$ cat src/rtl/lsu_ctrl_pkg.sv
// Shared definitions for lsu_ctrl: RV32I load/store funct3 codes, data_mem size/sign encoding,
// controller FSM states and the decode helpers.
package lsu_ctrl_pkg;

    localparam logic [2:0] F3_B  = 3'b000;
    localparam logic [2:0] F3_H  = 3'b001;
    localparam logic [2:0] F3_W  = 3'b010;
    localparam logic [2:0] F3_BU = 3'b100;
    localparam logic [2:0] F3_HU = 3'b101;

    localparam logic [1:0] SZ_BYTE = 2'b00;
    localparam logic [1:0] SZ_HALF = 2'b01;
    localparam logic [1:0] SZ_WORD = 2'b11;

    typedef enum logic [0:0] {
        StRun,
        StTrap
    } lsu_state_e;

    // Bit 2 is sign-extend; funct3 values with no RV32I meaning fall back to word size.
    function automatic logic [2:0] funct3_to_sign_mask(input logic [2:0] funct3);
        logic [1:0] size;
        unique case (funct3[1:0])
            2'b00:   size = SZ_BYTE;
            2'b01:   size = SZ_HALF;
            default: size = SZ_WORD;
        endcase
        return {~funct3[2], size};
    endfunction

    function automatic logic is_misaligned(input logic [1:0] addr_lo, input logic [1:0] size);
        logic mis;
        unique case (size)
            SZ_BYTE: mis = 1'b0;
            SZ_HALF: mis = addr_lo[0];
            default: mis = |addr_lo;
        endcase
        return mis;
    endfunction

endpackage

$ cat src/rtl/lsu_resp_fifo.sv
// Synchronous power-of-two FIFO holding returned load data until writeback takes it.
module lsu_resp_fifo #(
    parameter int unsigned DEPTH = 4,
    parameter int unsigned WIDTH = 37
) (
    input  logic                     clk_i,
    input  logic                     rst_ni,
    input  logic                     push_i,
    input  logic [WIDTH-1:0]         wdata_i,
    input  logic                     pop_i,
    output logic                     empty_o,
    output logic [WIDTH-1:0]         rdata_o,
    output logic [$clog2(DEPTH):0]   count_o
);
    localparam int unsigned PW = $clog2(DEPTH);
    localparam logic [PW:0] FULL_CNT = (PW + 1)'(DEPTH);

    logic [WIDTH-1:0] mem_q [DEPTH];
    logic [PW-1:0]    wptr_q, wptr_d;
    logic [PW-1:0]    rptr_q, rptr_d;
    logic [PW:0]      count_q, count_d;
    logic             full;
    logic             do_push;
    logic             do_pop;

    assign full    = (count_q == FULL_CNT);
    assign empty_o = (count_q == '0);
    assign do_pop  = pop_i & ~empty_o;
    // A pop frees the head slot in the same edge, so a full FIFO can still take a push.
    assign do_push = push_i & (~full | do_pop);
    assign rdata_o = mem_q[rptr_q];
    assign count_o = count_q;

    always_comb begin
        wptr_d  = wptr_q;
        rptr_d  = rptr_q;
        count_d = count_q;
        if (do_push) begin
            wptr_d = wptr_q + 1'b1;
        end
        if (do_pop) begin
            rptr_d = rptr_q + 1'b1;
        end
        if (do_push && !do_pop) begin
            count_d = count_q + 1'b1;
        end else if (!do_push && do_pop) begin
            count_d = count_q - 1'b1;
        end
    end

    always_ff @(posedge clk_i or negedge rst_ni) begin
        if (!rst_ni) begin
            wptr_q  <= '0;
            rptr_q  <= '0;
            count_q <= '0;
            for (int i = 0; i < DEPTH; i++) begin
                mem_q[i] <= '0;
            end
        end else begin
            wptr_q  <= wptr_d;
            rptr_q  <= rptr_d;
            count_q <= count_d;
            if (do_push) begin
                mem_q[wptr_q] <= wdata_i;
            end
        end
    end

    assert property (@(posedge clk_i) disable iff (!rst_ni) push_i |-> (!full || pop_i))
        else $error("lsu_resp_fifo overflow: push while full");

endmodule

$ cat src/rtl/lsu_ctrl.sv
// Load/store control stage between EX and data_mem: one-cycle issue, credit-tracked loads,
// misalignment trap. Defining LSU_STATS_EN adds load/store/stall counters.
module lsu_ctrl
    import lsu_ctrl_pkg::*;
#(
    parameter int unsigned RESP_DEPTH = 4,
    parameter int unsigned REG_W      = 5
) (
    input  logic             clk_i,
    input  logic             rst_ni,
    input  logic             req_valid_i,
    output logic             req_ready_o,
    input  logic             req_is_load_i,
    input  logic             req_is_store_i,
    input  logic [31:0]      req_addr_i,
    input  logic [31:0]      req_wdata_i,
    input  logic [2:0]       req_funct3_i,
    input  logic [REG_W-1:0] req_rd_i,
    input  logic             kill_i,
    output logic [31:0]      dmem_addr_o,
    output logic [31:0]      dmem_wdata_o,
    output logic             dmem_w_ena_o,
    output logic             dmem_r_ena_o,
    output logic [2:0]       dmem_sign_mask_o,
    input  logic [31:0]      dmem_rdata_i,
    output logic             wb_valid_o,
    input  logic             wb_ready_i,
    output logic [REG_W-1:0] wb_rd_o,
    output logic [31:0]      wb_data_o,
    output logic             misalign_o,
    output logic [31:0]      misalign_addr_o,
    input  logic             trap_ack_i
`ifdef LSU_STATS_EN
    ,
    output logic [31:0]      stat_loads_o,
    output logic [31:0]      stat_stores_o,
    output logic [31:0]      stat_stall_o
`endif
);
    localparam int unsigned CW = $clog2(RESP_DEPTH) + 1;
    localparam int unsigned FW = REG_W + 32;

    lsu_state_e state_q, state_d;

    logic             iss_valid_q, iss_valid_d;
    logic             iss_load_q;
    logic [31:0]      iss_addr_q;
    logic [31:0]      iss_wdata_q;
    logic [2:0]       iss_mask_q;
    logic [REG_W-1:0] iss_rd_q;

    logic             resp_valid_q;
    logic [REG_W-1:0] resp_rd_q;
    logic [31:0]      misalign_addr_q;

    logic [2:0]       req_mask;
    logic             req_fire;
    logic             misalign_now;
    logic [CW:0]      credits_used;
    logic             fifo_push;
    logic             fifo_empty;
    logic [CW-1:0]    fifo_cnt;
    logic [FW-1:0]    fifo_head;

    assign req_mask = funct3_to_sign_mask(req_funct3_i);

    // Every load from issue through FIFO holds one credit, so data_mem can never outrun the FIFO.
    assign credits_used = {1'b0, fifo_cnt}
                        + (CW + 1)'(iss_valid_q & iss_load_q)
                        + (CW + 1)'(resp_valid_q);

    assign req_ready_o = rst_ni && (state_q == StRun)
                         && (credits_used < (CW + 1)'(RESP_DEPTH));

    assign req_fire     = req_valid_i & req_ready_o & (req_is_load_i | req_is_store_i) & ~kill_i;
    assign misalign_now = req_fire & is_misaligned(req_addr_i[1:0], req_mask[1:0]);
    assign iss_valid_d  = req_fire & ~misalign_now;

    always_ff @(posedge clk_i or negedge rst_ni) begin
        if (!rst_ni) begin
            iss_valid_q <= 1'b0;
            iss_load_q  <= 1'b0;
            iss_addr_q  <= '0;
            iss_wdata_q <= '0;
            iss_mask_q  <= '0;
            iss_rd_q    <= '0;
        end else begin
            iss_valid_q <= iss_valid_d;
            if (iss_valid_d) begin
                iss_load_q  <= req_is_load_i;
                iss_addr_q  <= req_addr_i;
                iss_wdata_q <= req_wdata_i;
                iss_mask_q  <= req_mask;
                iss_rd_q    <= req_rd_i;
            end
        end
    end

    // A flush in the issue cycle must stop the access before data_mem sees it.
    assign dmem_r_ena_o     = iss_valid_q & iss_load_q & ~kill_i;
    assign dmem_w_ena_o     = iss_valid_q & ~iss_load_q & ~kill_i;
    assign dmem_addr_o      = iss_addr_q;
    assign dmem_wdata_o     = iss_wdata_q;
    assign dmem_sign_mask_o = iss_mask_q;

    always_ff @(posedge clk_i or negedge rst_ni) begin
        if (!rst_ni) begin
            resp_valid_q <= 1'b0;
            resp_rd_q    <= '0;
        end else begin
            resp_valid_q <= dmem_r_ena_o;
            if (dmem_r_ena_o) begin
                resp_rd_q <= iss_rd_q;
            end
        end
    end

    // Response data is only valid this cycle, so a flush now is the killed case.
    assign fifo_push = resp_valid_q & ~kill_i;

    lsu_resp_fifo #(
        .DEPTH (RESP_DEPTH),
        .WIDTH (FW)
    ) u_resp_fifo (
        .clk_i   (clk_i),
        .rst_ni  (rst_ni),
        .push_i  (fifo_push),
        .wdata_i ({resp_rd_q, dmem_rdata_i}),
        .pop_i   (wb_ready_i),
        .empty_o (fifo_empty),
        .rdata_o (fifo_head),
        .count_o (fifo_cnt)
    );

    assign wb_valid_o = ~fifo_empty;
    assign wb_rd_o    = fifo_head[FW-1:32];
    assign wb_data_o  = fifo_head[31:0];

    always_comb begin
        state_d = state_q;
        unique case (state_q)
            StRun: begin
                if (misalign_now) begin
                    state_d = StTrap;
                end
            end
            StTrap: begin
                if (trap_ack_i || kill_i) begin
                    state_d = StRun;
                end
            end
            default: state_d = StRun;
        endcase
    end

    always_ff @(posedge clk_i or negedge rst_ni) begin
        if (!rst_ni) begin
            state_q         <= StRun;
            misalign_addr_q <= '0;
        end else begin
            state_q <= state_d;
            if (misalign_now) begin
                misalign_addr_q <= req_addr_i;
            end
        end
    end

    assign misalign_o      = (state_q == StTrap);
    assign misalign_addr_o = misalign_addr_q;

`ifdef LSU_STATS_EN
    logic [31:0] stat_loads_q;
    logic [31:0] stat_stores_q;
    logic [31:0] stat_stall_q;

    always_ff @(posedge clk_i or negedge rst_ni) begin
        if (!rst_ni) begin
            stat_loads_q  <= '0;
            stat_stores_q <= '0;
            stat_stall_q  <= '0;
        end else begin
            if (dmem_r_ena_o) begin
                stat_loads_q <= stat_loads_q + 32'd1;
            end
            if (dmem_w_ena_o) begin
                stat_stores_q <= stat_stores_q + 32'd1;
            end
            if (req_valid_i && !req_ready_o) begin
                stat_stall_q <= stat_stall_q + 32'd1;
            end
        end
    end

    assign stat_loads_o  = stat_loads_q;
    assign stat_stores_o = stat_stores_q;
    assign stat_stall_o  = stat_stall_q;
`endif

endmodule

$ cat config.mk
export PLATFORM = ihp-sg13g2
export DESIGN_NAME = lsu_ctrl
export DESIGN_NICKNAME = d
export VERILOG_FILES = /design/src/rtl/lsu_ctrl_pkg.sv /design/src/rtl/lsu_resp_fifo.sv /design/src/rtl/lsu_ctrl.sv
export SDC_FILE = /design/constraint.sdc
export NUM_CORES = 1
export LEC_CHECK = 0
export ABC_AREA = 1
export BUFFER_PORTS_ARGS = -buffer_cell sg13g2_buf_2
export CAP_MARGIN = 20
export CORE_MARGIN = 24
export CORE_UTILIZATION = 60
export CTS_CLUSTER_DIAMETER = 100
export CTS_CLUSTER_SIZE = 5
export DETAILED_ROUTE_END_ITERATION = 8
export GPL_ROUTABILITY_DRIVEN = 1
export GPL_TIMING_DRIVEN = 0
export PLACE_DENSITY = 0.88
export REMOVE_ABC_BUFFERS = 1
export SETUP_SLACK_MARGIN = 0.15
export SYNTH_ARGS = -nofsm -noshare
export SYNTH_HDL_FRONTEND = slang
export SYNTH_SLANG_ARGS = --single-unit
$ cat constraint.sdc
create_clock -name clk_i -period 2.5 [get_ports clk_i]
set_clock_uncertainty 0.1 [all_clocks]
set_input_delay 0.375 -clock clk_i [delete_from_list [all_inputs] [get_ports clk_i]]
set_output_delay 0.375 -clock clk_i [all_outputs]
set_load 0.03 [all_outputs]
Word level (Yosys, flattened, before mapping)
Cells that the tools add are included.
- register bits after elaboration: 268
- bits in latches: 0
- RAM bits: 0
- bits in read-only memories: 0
- input bits: 112
- output and inout bits: 141
- word-level logic and storage cells: 80
- memories kept: 0
- add/sub/neg operators: 6
- $mul: 0
- divide/modulo/power cells: 0
- magnitude comparators: 4
- equality and inequality tests: 3
- shift-type cells: 0
- muxes and demuxes: 13
- bitwise operators: 24
- reductions and logical operators: 13
- operator list (operator ; number):
    bitwise mux 148 bit ; 1
    2-to-1 mux 37 bit ; 3
    binary-select mux 37 bit (select 2 bit) ; 1
    demux 37 bit (select 2 bit) ; 1
    bitwise AND 1 bit ; 13
    NOT 1 bit ; 7
    greater-or-equal comparator 3 bit (second input constant) ; 2
    2-to-1 mux 3 bit ; 2
    NOT 2 -> 3 bit ; 2
    logical AND 1 bit ; 5
    adder 2 x 1 -> 2 bit (second input constant) ; 2
    adder 3 x 1 -> 4 bit ; 1
    adder 4 x 1 -> 4 bit ; 1
    equality test 2 x 1 -> 1 bit (second input constant) ; 2
    zero test 2 bit ; 2
    < comparator 4 x 3 -> 1 bit (second input constant) ; 1
    case mux 1 bit (2 select lines) ; 2
    case mux 2 bit (2 select lines) ; 1
    adder 3 x 1 -> 3 bit (second input constant) ; 1
    equality test 3 bit (second input constant) ; 1
    zero test 3 bit ; 1
    < comparator 3 x 1 -> 1 bit (second input constant) ; 1
    subtractor 3 x 1 -> 3 bit (second input constant) ; 1
    zero test 1 bit ; 2
    5 further kinds ; 7

Logic depth before layout (Yosys ltp)
Gate-level depths: netlist of the first run.
- depth in word-level cells: 11
- depth in mapped cells: 10

Hierarchy
A second synthesis of the first run with hierarchy kept.
- cell total of the unflattened synthesis: 1286
- area total of the unflattened synthesis: 21923.8 µm²
- by module, submodules not included (module ; instances ; cells an instance ; area an instance (µm²)):
    lsu_resp_fifo ; 1 ; 775 ; 12986.1
    lsu_ctrl ; 1 ; 511 ; 8937.7

Worst setup path after synthesis of the first run
Ideal clock, no wire load.
- path type: register to output
- start: reg u_resp_fifo.rptr_q[0]
- end: out wb_data_o[0]
- data arrival time: 0.829 ns
- slack: 1.196 ns
- cell stages (with the launch flop): 6
- buffers on the path: 3
- path through: dfrbpq_1 buf_1 buf_2 buf_1 a21oi_1 a22oi_1
- longest elaborated chain between the ends: 4
- ends and longest elaborated chain (item ; RTL line ; source):
    start, declared ; lsu_resp_fifo.sv:20 ; logic [PW-1:0] rptr_q, rptr_d;
    start signal, assigned ; lsu_resp_fifo.sv:61 ; rptr_q <= rptr_d;
    NOT 2 -> 3 bit (implied by the code) ; lsu_resp_fifo.sv:31 ; assign rdata_o = mem_q[rptr_q];
    binary-select mux 37 bit (select 2 bit) ; lsu_resp_fifo.sv:31 ;
    2-to-1 mux 37 bit (implied by the code) (2 in series) ; lsu_resp_fifo.sv:31 ;
    end, declared ; lsu_ctrl.sv:29 ; output logic [31:0] wb_data_o,
No other way between the ends. The select of a mux whose other input is x is not followed.

Worst setup path after layout of the first run
- start: in rst_ni
- end: out req_ready_o
- longest elaborated chain between the ends: 2
- ends and longest elaborated chain (item ; RTL line ; source):
    start, declared ; lsu_ctrl.sv:10 ; input logic rst_ni,
    logical AND 1 bit ; lsu_ctrl.sv:72 ; assign req_ready_o = rst_ni && (state_q == StRun)
    logical AND 1 bit ; lsu_ctrl.sv:73 ; && (credits_used < (CW + 1)'(RESP_DEPTH));
    end, declared ; lsu_ctrl.sv:12 ; output logic req_ready_o,
No other way between the ends.

==> flow_summary_export.csv, run 1 <==
group,metric,value,unit
cts,cts_inserted_buffers,63,
timing,worst_slew_pin_slew,264.4,ps
final_layout,final_core_util,75.23,%
synth,seq_area_frac_synth,57.91,%
setup_path,start_kind,"input port",
cts,htree_levels,3,
placement,hpwl,41800,um
synth,ys_types,25,
timing,relSlewSlack,89.46,%
synth,syn_area_per_cell,17.59,sq um
die,boundaryPins,253,
grt,grt_usage,12.56,%
setup_path,reg2reg_depth,11,
setup_path,crit_path_end_kind,"output port",
detailed_routing,num_vias,11369,
grt,antenna_found_initial,0,
run_status,status,"finished clean",
final_layout,num_antenna_cells,0,
setup_path,crit_arrival,1750,ps
flow_run,maxCapViolCount,0,
placement,io_buffers,252,
min_path,min_path_type,"input port to register",
detailed_routing,ant_nets,0,
cts,cts-root-buf,"buf_8",
timing,finalHoldViolations,0,
cts,cts.path.max_buffers,3,
die,core-area,36740,sq um
detailed_routing,drt-pass1-iter-count,5,
power_and_ir_drop,power_leakage,803.5,nW
setup_path,crit_path_start,"rst_ni",
grt,grt_pass1_vias,11355,
die,taps,0,
setup_path,criticalPathCategory,"input port to output port",
final_layout,drive_gt1_share,24.68,%
die,die_h,242.4,um
synth,synth_ff_type,"dfrbpq_1",
timing,setup_viol,0,
power_and_ir_drop,p_per_area,581.2,nW/um^2
timing,fanout_violations,0,
setup_path,r2r_start,"u_resp_fifo.count_o[0]",
synth,synth_most_common_cell,"nand2_1",
die,start_util,61.71,%
synth,ys_seq_elements,268,
synth,netlist_top_cells_area,"dfrbpq_1 (58%), nand2_1 (11%), nand4_1 (5.1%)",
synth,synth_top_area_cell,"dfrbpq_1",
detailed_routing,viasPerCell,6.633,
timing,max_freq,0.4485,GHz
cts,cts_sinks,268,
grt,grt-ovfl-total,0,
synth,synth_warnings,1,
setup_path,worstReg2RegEnd,"misalign_addr_o[24]",
timing,fin_crit,2230,ps
timing,rsz0062_at_grt,"no",
cts,clk_pin_slew_worst_paths,20,ps
power_and_ir_drop,peakVddDrop,21390,uV
detailed_routing,wl_per_cell,33.13,um
timing,fin_crit_sh,89.18,%
setup_path,cp_max_fo,8,
cts,postCtsSetupBuffers,0,
setup_path,r2r_slack,740,ps
cts,clock_latency,330,ps
synth,syn_inst,1289,
detailed_routing,dr.first_iter.drc_count,945,
synth,synth_top_area_share,57.91,%
synth,syn_area,22670,sq um
die,die-width,242.4,um
setup_path,required,2030,ps
placement,place.gp.congestion,0.6084,
setup_path,endpoint,"req_ready_o",
die,dieArea,58760,sq um
grt,grt_pass1_wl,85250,um
cts,cts_tree,"built",
synth,yosys-top-cells-count,"nand2_1 (332), dfrbpq_1 (268), o21ai_1 (119)",
power_and_ir_drop,finalPower,0.01607,W
detailed_routing,drc,0,
grt,grt_max_degree,9,
detailed_routing,drt_wl_total,56780,um
timing,slew_violations,0,
final_layout,area_growth_syn_to_layout,21.91,%
die,placementRows,50,
final_layout,nNetsFinal,1825,
cells by family after synthesis:
| group | Yosys count | share of synthesized area (%) |
|---|---|---|
| compound gates | 271 | 11.21 |
| flops | 268 | 57.91 |
| xor+xnor | 5 | 0.3201 |
| buf+inv | 164 | 8.739 |
| simple gates | 581 | 21.83 |
worst min path at each step:
stage                     cells after the start             endpoint                 from  slack, ps
after global routing                          2           misalign_o           trap_ack_i         70
after global placement                        2  misalign_addr_o[28]  misalign_addr_o[28]        170
final                                         2           misalign_o           trap_ack_i        110
after floorplan                               2         resp_rd_q[0]          iss_rd_q[0]        170
after CTS                                     2           misalign_o           trap_ack_i         80
after detailed placement                      2  misalign_addr_o[19]  misalign_addr_o[19]        180
layout by cell type, fill, tap and decap left out, drive strengths merged, types with 37 or more instances in the layout:
cell,n
o21ai,119
a21oi,115
nand2,416
nand4,106
buf,533
inv,56
nor2,47
a22oi,37
dfrbpq,268
layout make-up:
type | instances | area (sq um)
Sequential cell | 268 | 13130
Clock inverter | 1 | 7.258
Multi-Input combinational cell | 857 | 7564
Fill cell | 1457 | 9099
Inverter | 55 | 308.4
Timing Repair Buffer | 468 | 3881
Clock buffer | 65 | 2752
sequential cells by signal, summed over array words and instances, names as in the netlist:
register             cells
misalign_o               1
dmem_addr_o             32
resp_valid_q             1
u_resp_fifo.wptr_q       2
u_resp_fifo.rptr_q       2
dmem_wdata_o            32
resp_rd_q                5
iss_load_q               1
u_resp_fifo.count_o      3
u_resp_fifo.mem_q      148
misalign_addr_o         32
iss_valid_q              1
iss_rd_q                 5
dmem_sign_mask_o         3
metal layers:
layer   vias to the layer above  routed length, um  track usage [%]
Metal1                     5435                  -                -
Metal5                        -                 72                0
Metal4                        8               3460           0.4236
Metal3                      492              25940            20.09
Metal2                     5434              27310            30.85
what timing repair did:
action / 4_1_cts / 5_1_grt
endpoints found under the hold margin: 0 / 0
hold buffers: 0 / 0
cloned: 0 / 0
resized for setup: 7 / 6
setup endpoints to repair: 37 / 25
pin swaps: 0 / 1
power by group:
part           internal, W  switching [W]  total, W
Sequential         0.00695       0.000363   0.00731
Clock              0.00349        0.00149   0.00498
Combinational      0.00118        0.00259   0.00377
metrics by stage:
stage	cells	setup WS (ps)	setup TNS [ps]	hold slack, ps	instance area, sq um
3_5_place_dp	1648	-245.9	-5298	178.2	24860
5_1_grt	1714	147.3	0	70.41	27640
6_report	1714	270.5	0	107.8	27640
2_1_floorplan	1180	-3679	-310300	168.0	21000
4_1_cts	1714	121.2	0	80.64	27630
3_3_place_gp	1432	-6296	-1183080	174.2	23290
critical path, cell delays in order:
cell	delay, ps
buf_2	70
buf_1	160
buf_4	180
buf_2	160
nand3b_1	160
a21oi_2	90
buf_2	130
buf_2	140
buf_2	140
buf_2	140
(Power assumes the default switching activity.)
==> inputs of run 2 (changes only) <==
--- a/config.mk
+++ b/config.mk
@@ -6,13 +6,13 @@
 export NUM_CORES = 1
 export LEC_CHECK = 0
 export ABC_AREA = 1
-export BUFFER_PORTS_ARGS = -buffer_cell sg13g2_buf_2
 export CAP_MARGIN = 20
 export CORE_MARGIN = 24
-export CORE_UTILIZATION = 60
+export CORE_UTILIZATION = 67
 export CTS_CLUSTER_DIAMETER = 100
 export CTS_CLUSTER_SIZE = 5
 export DETAILED_ROUTE_END_ITERATION = 8
+export DONT_BUFFER_PORTS = 1
 export GPL_ROUTABILITY_DRIVEN = 1
 export GPL_TIMING_DRIVEN = 0
 export PLACE_DENSITY = 0.88
==> run 2 against run 1 <==
- maximum frequency grew 1.0%
- non-clock buffer count shrank 298
- via count shrank 11%
==> flow_summary_export.csv, run 2 (synthesis gave the netlist of run 1 again) <==
group,metric,value,unit
grt,grt_max_degree,270,
final_layout,nNetsFinal,1527,
final_layout,drive_gt1_share,12.29,%
timing,slew_violations,0,
final_layout,num_antenna_cells,0,
setup_path,crit_top_cell,"buf_2",
setup_path,crit_path_end_kind,"output port",
power_and_ir_drop,p_comb_share,13.8,%
timing,worst_slew_pin_slew,548.2,ps
detailed_routing,viasPerCell,7.175,
detailed_routing,drt-pass1-iter-count,5,
power_and_ir_drop,p_int,0.01106,W
cts,cts_tree,"built",
die,dieArea,53810,sq um
setup_path,critPathMaxStageDelay,320,ps
final_layout,largest_reg_flops,148,
timing,rsz0062_at_grt,"no",
final_layout,area_growth_syn_to_layout,10.35,%
power_and_ir_drop,clock_power_share,32.6,%
power_and_ir_drop,power_leakage,720.7,nW
grt,grt-ovfl-total,0,
setup_path,crit_chain,"buf_1, buf_2, inv_1, buf_2, buf_2, buf_2, a21oi_1, a22oi_1",
placement,io_buffers,0,
timing,relSlewSlack,78.13,%
setup_path,critPathBufInv,6,
die,core-area,33360,sq um
grt,grt_pass1_wl,76740,um
detailed_routing,dr.first_iter.drc_count,976,
detailed_routing,ant_nets,0,
timing,setup_viol,0,
cts,cts.path.max_buffers,3,
grt,grt_usage,12.22,%
die,placementRows,48,
placement,hpwl,36410,um
cts,clock_latency,320,ps
die,die-width,232.0,um
die,boundaryPins,253,
timing,fin_crit_sh,88.30,%
power_and_ir_drop,peakVddDrop,11860,uV
power_and_ir_drop,power_frac_seq,53.7,%
final_layout,regMostFlops,"u_resp_fifo.mem_q",
detailed_routing,num_vias,10160,
min_path,min_path_type,"input port to register",
setup_path,required,2030,ps
grt,antenna_found_initial,0,
cts,cts_sinks,268,
cts,cts_hold_buf,0,
setup_path,cp_slowest_cell,"a22oi_1",
setup_path,criticalPathCategory,"register to output port",
timing,fin_crit,2207,ps
timing,finalHoldViolations,0,
die,taps,0,
setup_path,crit_family,"buffers and inverters",
power_and_ir_drop,p_per_area,606.3,nW/um^2
placement,place.gp.congestion,0.5964,
detailed_routing,dr_wl_metal3,23030,um
timing,fin_ws,292.5,ps
final_layout,fill_cells,1300,
detailed_routing,drc,0,
setup_path,start_kind,"register",
power_and_ir_drop,p_switching,0.004116,W
grt,grt_pass1_vias,9905,
placement,dpl_worst_slack,-133.8,ps
cts,clk_pin_slew_worst_paths,20,ps
final_layout,final_core_util,75.02,%
cts,cts_inserted_buffers,63,
timing,max_freq,0.4530,GHz
power_and_ir_drop,p_sw_share,27.13,%
cts,htree_levels,3,
final_layout,final_cell_mix,"nand2_1 (332), dfrbpq_1 (268), buf_1 (155), o21ai_1 (119), a21oi_1 (112)",
flow_run,maxCapViolCount,0,
timing,tns,0,ps
final_layout,stdcell_area,25020,sq um
placement,placed_area,22220,sq um
die,die_h,232.0,um
final_layout,final_common_cell,"nand2_1",
detailed_routing,drt-metal2-wl,25090,um
run_status,status,"finished clean",
detailed_routing,routed.top_layer,"Metal5",
detailed_routing,drt_wl_total,51210,um
timing,fanout_violations,0,
detailed_routing,wl_per_cell,36.17,um
detailed_routing,wl_metal4,2931,um
setup_path,cp_max_fo,8,
setup_path,crit_arrival,1730,ps
die,start_util,67.98,%
cts,cts-root-buf,"buf_8",
run 2: changes by cell type in the layout (fill, tap and decap cells not counted):
cell	delta
buf_2	-248
buf_1	-49
buf_4	-1
run 2: metal layers:
metal | GRT usage, % | vias up
Metal1 | - | 4811
Metal2 | 30.63 | 4856
Metal3 | 19.16 | 481
Metal4 | 0.3136 | 12
Metal5 | 0 | -
run 2: path summary, 6_finish.rpt:
kind                       slack, ps                endpoint  cells after the start                   start
max in group asynchronous       1800   u_resp_fifo.mem_q[80]                      0                  rst_ni
hold / removal                    30              misalign_o                      1              trap_ack_i
hold reg to reg                  190  u_resp_fifo.mem_q[138]                      2  u_resp_fifo.mem_q[138]
min in group asynchronous         90        dmem_wdata_o[17]                      0                  rst_ni
setup reg to reg                 560      misalign_addr_o[0]                     12              misalign_o
setup / recovery                 290           wb_data_o[16]                      8   u_resp_fifo.rptr_q[1]
run 2: final cells by class:
cell class / instances / area (sq um) / share of cell area (%)
clock inverters: 1 / 7.258 / 0.02900
inverters: 55 / 308.4 / 1.233
clock buffers: 65 / 2752 / 11.00
multi-input cells: 857 / 7564 / 30.23
flip-flops and latches: 268 / 13130 / 52.47
repair buffers: 170 / 1261 / 5.040
run 2: metrics by stage:
step                hold WS (ps)  total power (W)  instances
finish                     33.04          0.01517       1416
global route               2.866          0.01563       1416
CTS                        10.12          0.01518       1414
detailed placement         181.0          0.01021       1348
global placement           174.2         0.009978       1180
floorplan                  168.0         0.009291       1180
run 2: power groups by stage:
stage	logic [W]	clock network (W)	registers (W)
2_1_floorplan	0.00129	0	0.00800
3_3_place_gp	0.00164	0	0.00834
3_5_place_dp	0.00205	0	0.00817
4_1_cts	0.00207	0.00495	0.00815
5_1_grt	0.00231	0.00511	0.00821
6_report	0.00209	0.00494	0.00814
run 2: timing repair:
| item | in CTS | in global routing |
|---|---|---|
| pin swaps | 1 | 3 |
| gates resized for setup | 3 | 12 |
| setup buffers | 0 | 2 |
| setup endpoints to repair | 5 | 47 |
==> inputs of run 3 (changes only) <==
--- a/config.mk
+++ b/config.mk
@@ -7,17 +7,19 @@
 export LEC_CHECK = 0
 export ABC_AREA = 1
 export CAP_MARGIN = 20
+export CORE_ASPECT_RATIO = 0.7
 export CORE_MARGIN = 24
-export CORE_UTILIZATION = 67
+export CORE_UTILIZATION = 66
 export CTS_CLUSTER_DIAMETER = 100
 export CTS_CLUSTER_SIZE = 5
 export DETAILED_ROUTE_END_ITERATION = 8
 export DONT_BUFFER_PORTS = 1
 export GPL_ROUTABILITY_DRIVEN = 1
 export GPL_TIMING_DRIVEN = 0
-export PLACE_DENSITY = 0.88
+export PLACE_DENSITY = 0.87
 export REMOVE_ABC_BUFFERS = 1
 export SETUP_SLACK_MARGIN = 0.15
 export SYNTH_ARGS = -nofsm -noshare
 export SYNTH_HDL_FRONTEND = slang
+export SYNTH_HIERARCHICAL = 1
 export SYNTH_SLANG_ARGS = --single-unit
==> run 3 against run 2 <==
- final cell count is 0.56% lower
- routed wire length decreased by 2.5%
- flip-flop and latch count stayed put
- critical endpoint is now wb_data_o[8]
- power is 1.0% higher
- clock-buffer cell count unchanged
- setup slack lost 16 ps
- non-clock buffer count shrank 8
- global-route usage shrank 0.22 points
- combinational power is essentially flat
- core utilization is 2.2 points higher
- critical path depth unchanged
- largest cell class unchanged
- highest routed layer is now Metal4
- clock power about the same
==> flow_summary_export.csv, run 3 <==
group,metric,value,unit
setup_path,worstReg2RegEnd,"misalign_addr_o[16]",
timing,whs,38.79,ps
synth,syn_inst,1286,
cts,cts_sinks,268,
synth,synth_warnings,4,
die,dieArea,53300,sq um
detailed_routing,dr_wl_metal3,20750,um
die,boundaryPins,253,
setup_path,cp_max_fo,8,
synth,synth_top_area_share,59.88,%
final_layout,final_cells,1408,
placement,io_buffers,0,
final_layout,drive_gt1_share,6.889,%
timing,relSlewSlack,73.78,%
timing,worst_slew_pin_slew,657.4,ps
synth,ys_types,23,
setup_path,r2r_start,"misalign_o",
cts,htree_levels,3,
setup_path,critPathMaxStageDelay,310,ps
final_layout,area_growth_syn_to_layout,12.82,%
synth,netlist_top_cells_area,"dfrbpq_1 (60%), nand2_1 (15%), o21ai_1 (6.2%)",
setup_path,cp_slowest_cell,"a22oi_1",
placement,place.gp.congestion,0.5334,
detailed_routing,drt-pass1-iter-count,5,
grt,grt_max_degree,270,
final_layout,stdcell_area,24740,sq um
final_layout,num_antenna_cells,0,
setup_path,crit_arrival,1750,ps
min_path,min_path_type,"input port to register",
cts,clock_latency,330,ps
final_layout,final_cell_mix,"nand2_1 (447), dfrbpq_1 (268), o21ai_1 (151), buf_1 (143), nand4_1 (105)",
power_and_ir_drop,finalPower,0.01533,W
setup_path,reg2reg_depth,10,
timing,fanout_violations,0,
synth,synth_ff_type,"dfrbpq_1",
cts,cts.path.max_buffers,3,
setup_path,crit_chain,"buf_2, buf_2, inv_1, buf_1, buf_4, buf_1, nand2_1, a22oi_1",
final_layout,seqCellArea,13130,sq um
setup_path,start_kind,"register",
final_layout,final_common_cell,"nand2_1",
grt,antenna_found_initial,0,
cts,cts_tree,"built",
synth,syn_area_per_cell,17.05,sq um
synth,seq_area_frac_synth,59.88,%
final_layout,largest_reg_flops,148,
detailed_routing,wl_per_cell,35.47,um
min_path,min_from,"trap_ack_i",
timing,finalHoldViolations,0,
die,core-area,32060,sq um
cts,cts-root-buf,"buf_8",
timing,setup_viol,0,
synth,synth_top_area_cell,"dfrbpq_1",
placement,placed_area,21910,sq um
grt,grt_pass1_vias,9832,
power_and_ir_drop,peakVddDrop,7283,uV
flow_run,maxCapViolCount,0,
timing,max_freq,0.4496,GHz
setup_path,crit_path_end_kind,"output port",
setup_path,crit_family,"buffers and inverters",
cts,clk_pin_slew_worst_paths,20,ps
detailed_routing,drt_wl_total,49950,um
timing,rsz0062_at_grt,"no",
die,placementRows,39,
synth,yosys-top-cells-count,"nand2_1 (447), dfrbpq_1 (268), o21ai_1 (151)",
setup_path,r2r_slack,570,ps
min_path,whs_path_depth,1,
detailed_routing,wl_metal4,3031,um
die,taps,0,
final_layout,final_core_util,77.17,%
power_and_ir_drop,power_leakage,650.6,nW
detailed_routing,viasPerCell,7.217,
final_layout,regMostFlops,"u_resp_fifo/mem_q",
final_layout,multiInputGateArea,7305,sq um
placement,hpwl,36520,um
timing,slew_violations,0,
setup_path,critPathBufInv,6,
setup_path,required,2030,ps
detailed_routing,dr.first_iter.drc_count,1052,
die,die_h,200.5,um
cts,cts_hold_buf,0,
placement,dp.cells,1341,
timing,fin_crit,2224,ps
run_status,status,"finished clean",
synth,synth_most_common_cell,"nand2_1",
detailed_routing,ant_nets,0,
final_layout,nNetsFinal,1519,
grt,grt-ovfl-total,0,
setup_path,criticalPathCategory,"register to output port",
detailed_routing,drt-metal2-wl,26160,um
die,die-width,265.8,um
detailed_routing,num_vias,10161,
min_path,min_to,"misalign_o",
timing,fin_crit_sh,88.96,%
grt,grt_pass1_wl,73570,um
synth,ys_seq_elements,268,
die,start_util,68.40,%
synth,syn_area,21930,sq um
power_and_ir_drop,p_per_area,619.6,nW/um^2
detailed_routing,drc,0,
final_layout,fill_cells,1208,
grt,grt_usage,12.00,%
cts,cts_inserted_buffers,63,
[run 3: cell type report]
class,instances,share of cell area (%)
clock buffers,65,11.13
clock inverters,1,0.02934
inverters,56,1.254
multi-input cells,856,29.53
flip-flops and latches,268,53.08
repair buffers,162,4.981
[run 3: how the worst max path moves through the flow]
| stage | from | endpoint | cells past startpoint |
|---|---|---|---|
| after floorplan | kill_i | dmem_sign_mask_o[0] | 5 |
| after global routing | u_resp_fifo/rptr_q[0] | wb_data_o[23] | 8 |
| final | u_resp_fifo/rptr_q[0] | wb_data_o[8] | 8 |
| after global placement | kill_i | dmem_wdata_o[11] | 6 |
| after detailed placement | kill_i | dmem_wdata_o[10] | 14 |
| after CTS | u_resp_fifo/rptr_q[0] | wb_data_o[26] | 8 |
[run 3: metrics by stage]
stage / TNS (ps) / setup slack [ps]
2_1_floorplan: -285260 / -2850
3_3_place_gp: -679300 / -5413
3_5_place_dp: -2423 / -177.0
4_1_cts: 0 / 154.8
5_1_grt: 0 / 156.2
6_report: 0 / 276.0
[run 3: where the power goes]
part	total, W	switching, W	internal (W)
Combinational	0.00207	0.00147	0.000599
Clock	0.00494	0.00145	0.00349
Sequential	0.00831	0.00124	0.00707
Total	0.0153	0.00417	0.0112
[run 3: per-layer routing]
| metal | track usage, % | share of wire [%] | vias to the layer above |
|---|---|---|---|
| Metal3 | 17.82 | 42 | 463 |
| Metal4 | 0.5768 | 6.1 | 0 |
| Metal1 | - | - | 4784 |
| Metal5 | 0 | 0 | - |
| Metal2 | 31.16 | 52 | 4914 |
[run 3: logic make-up (layout without fill, tap and decap cells)]
family	count (synthesis)	count (layout)	synth area share, %
buffers and inverters	162	284	6.819
muxes	5	5	0.4138
AOI/OAI and AO/OA	268	268	11.41
and+or+nand+nor	576	576	21.00
DFF	268	268	59.88
xor gates and xnor gates	7	7	0.4635
[run 3: timing repair]
action / CTS / global route
pin swaps: 11 / 6
endpoints found under the setup margin: 35 / 47
setup buffers: 0 / 1
gates resized for setup: 13 / 9
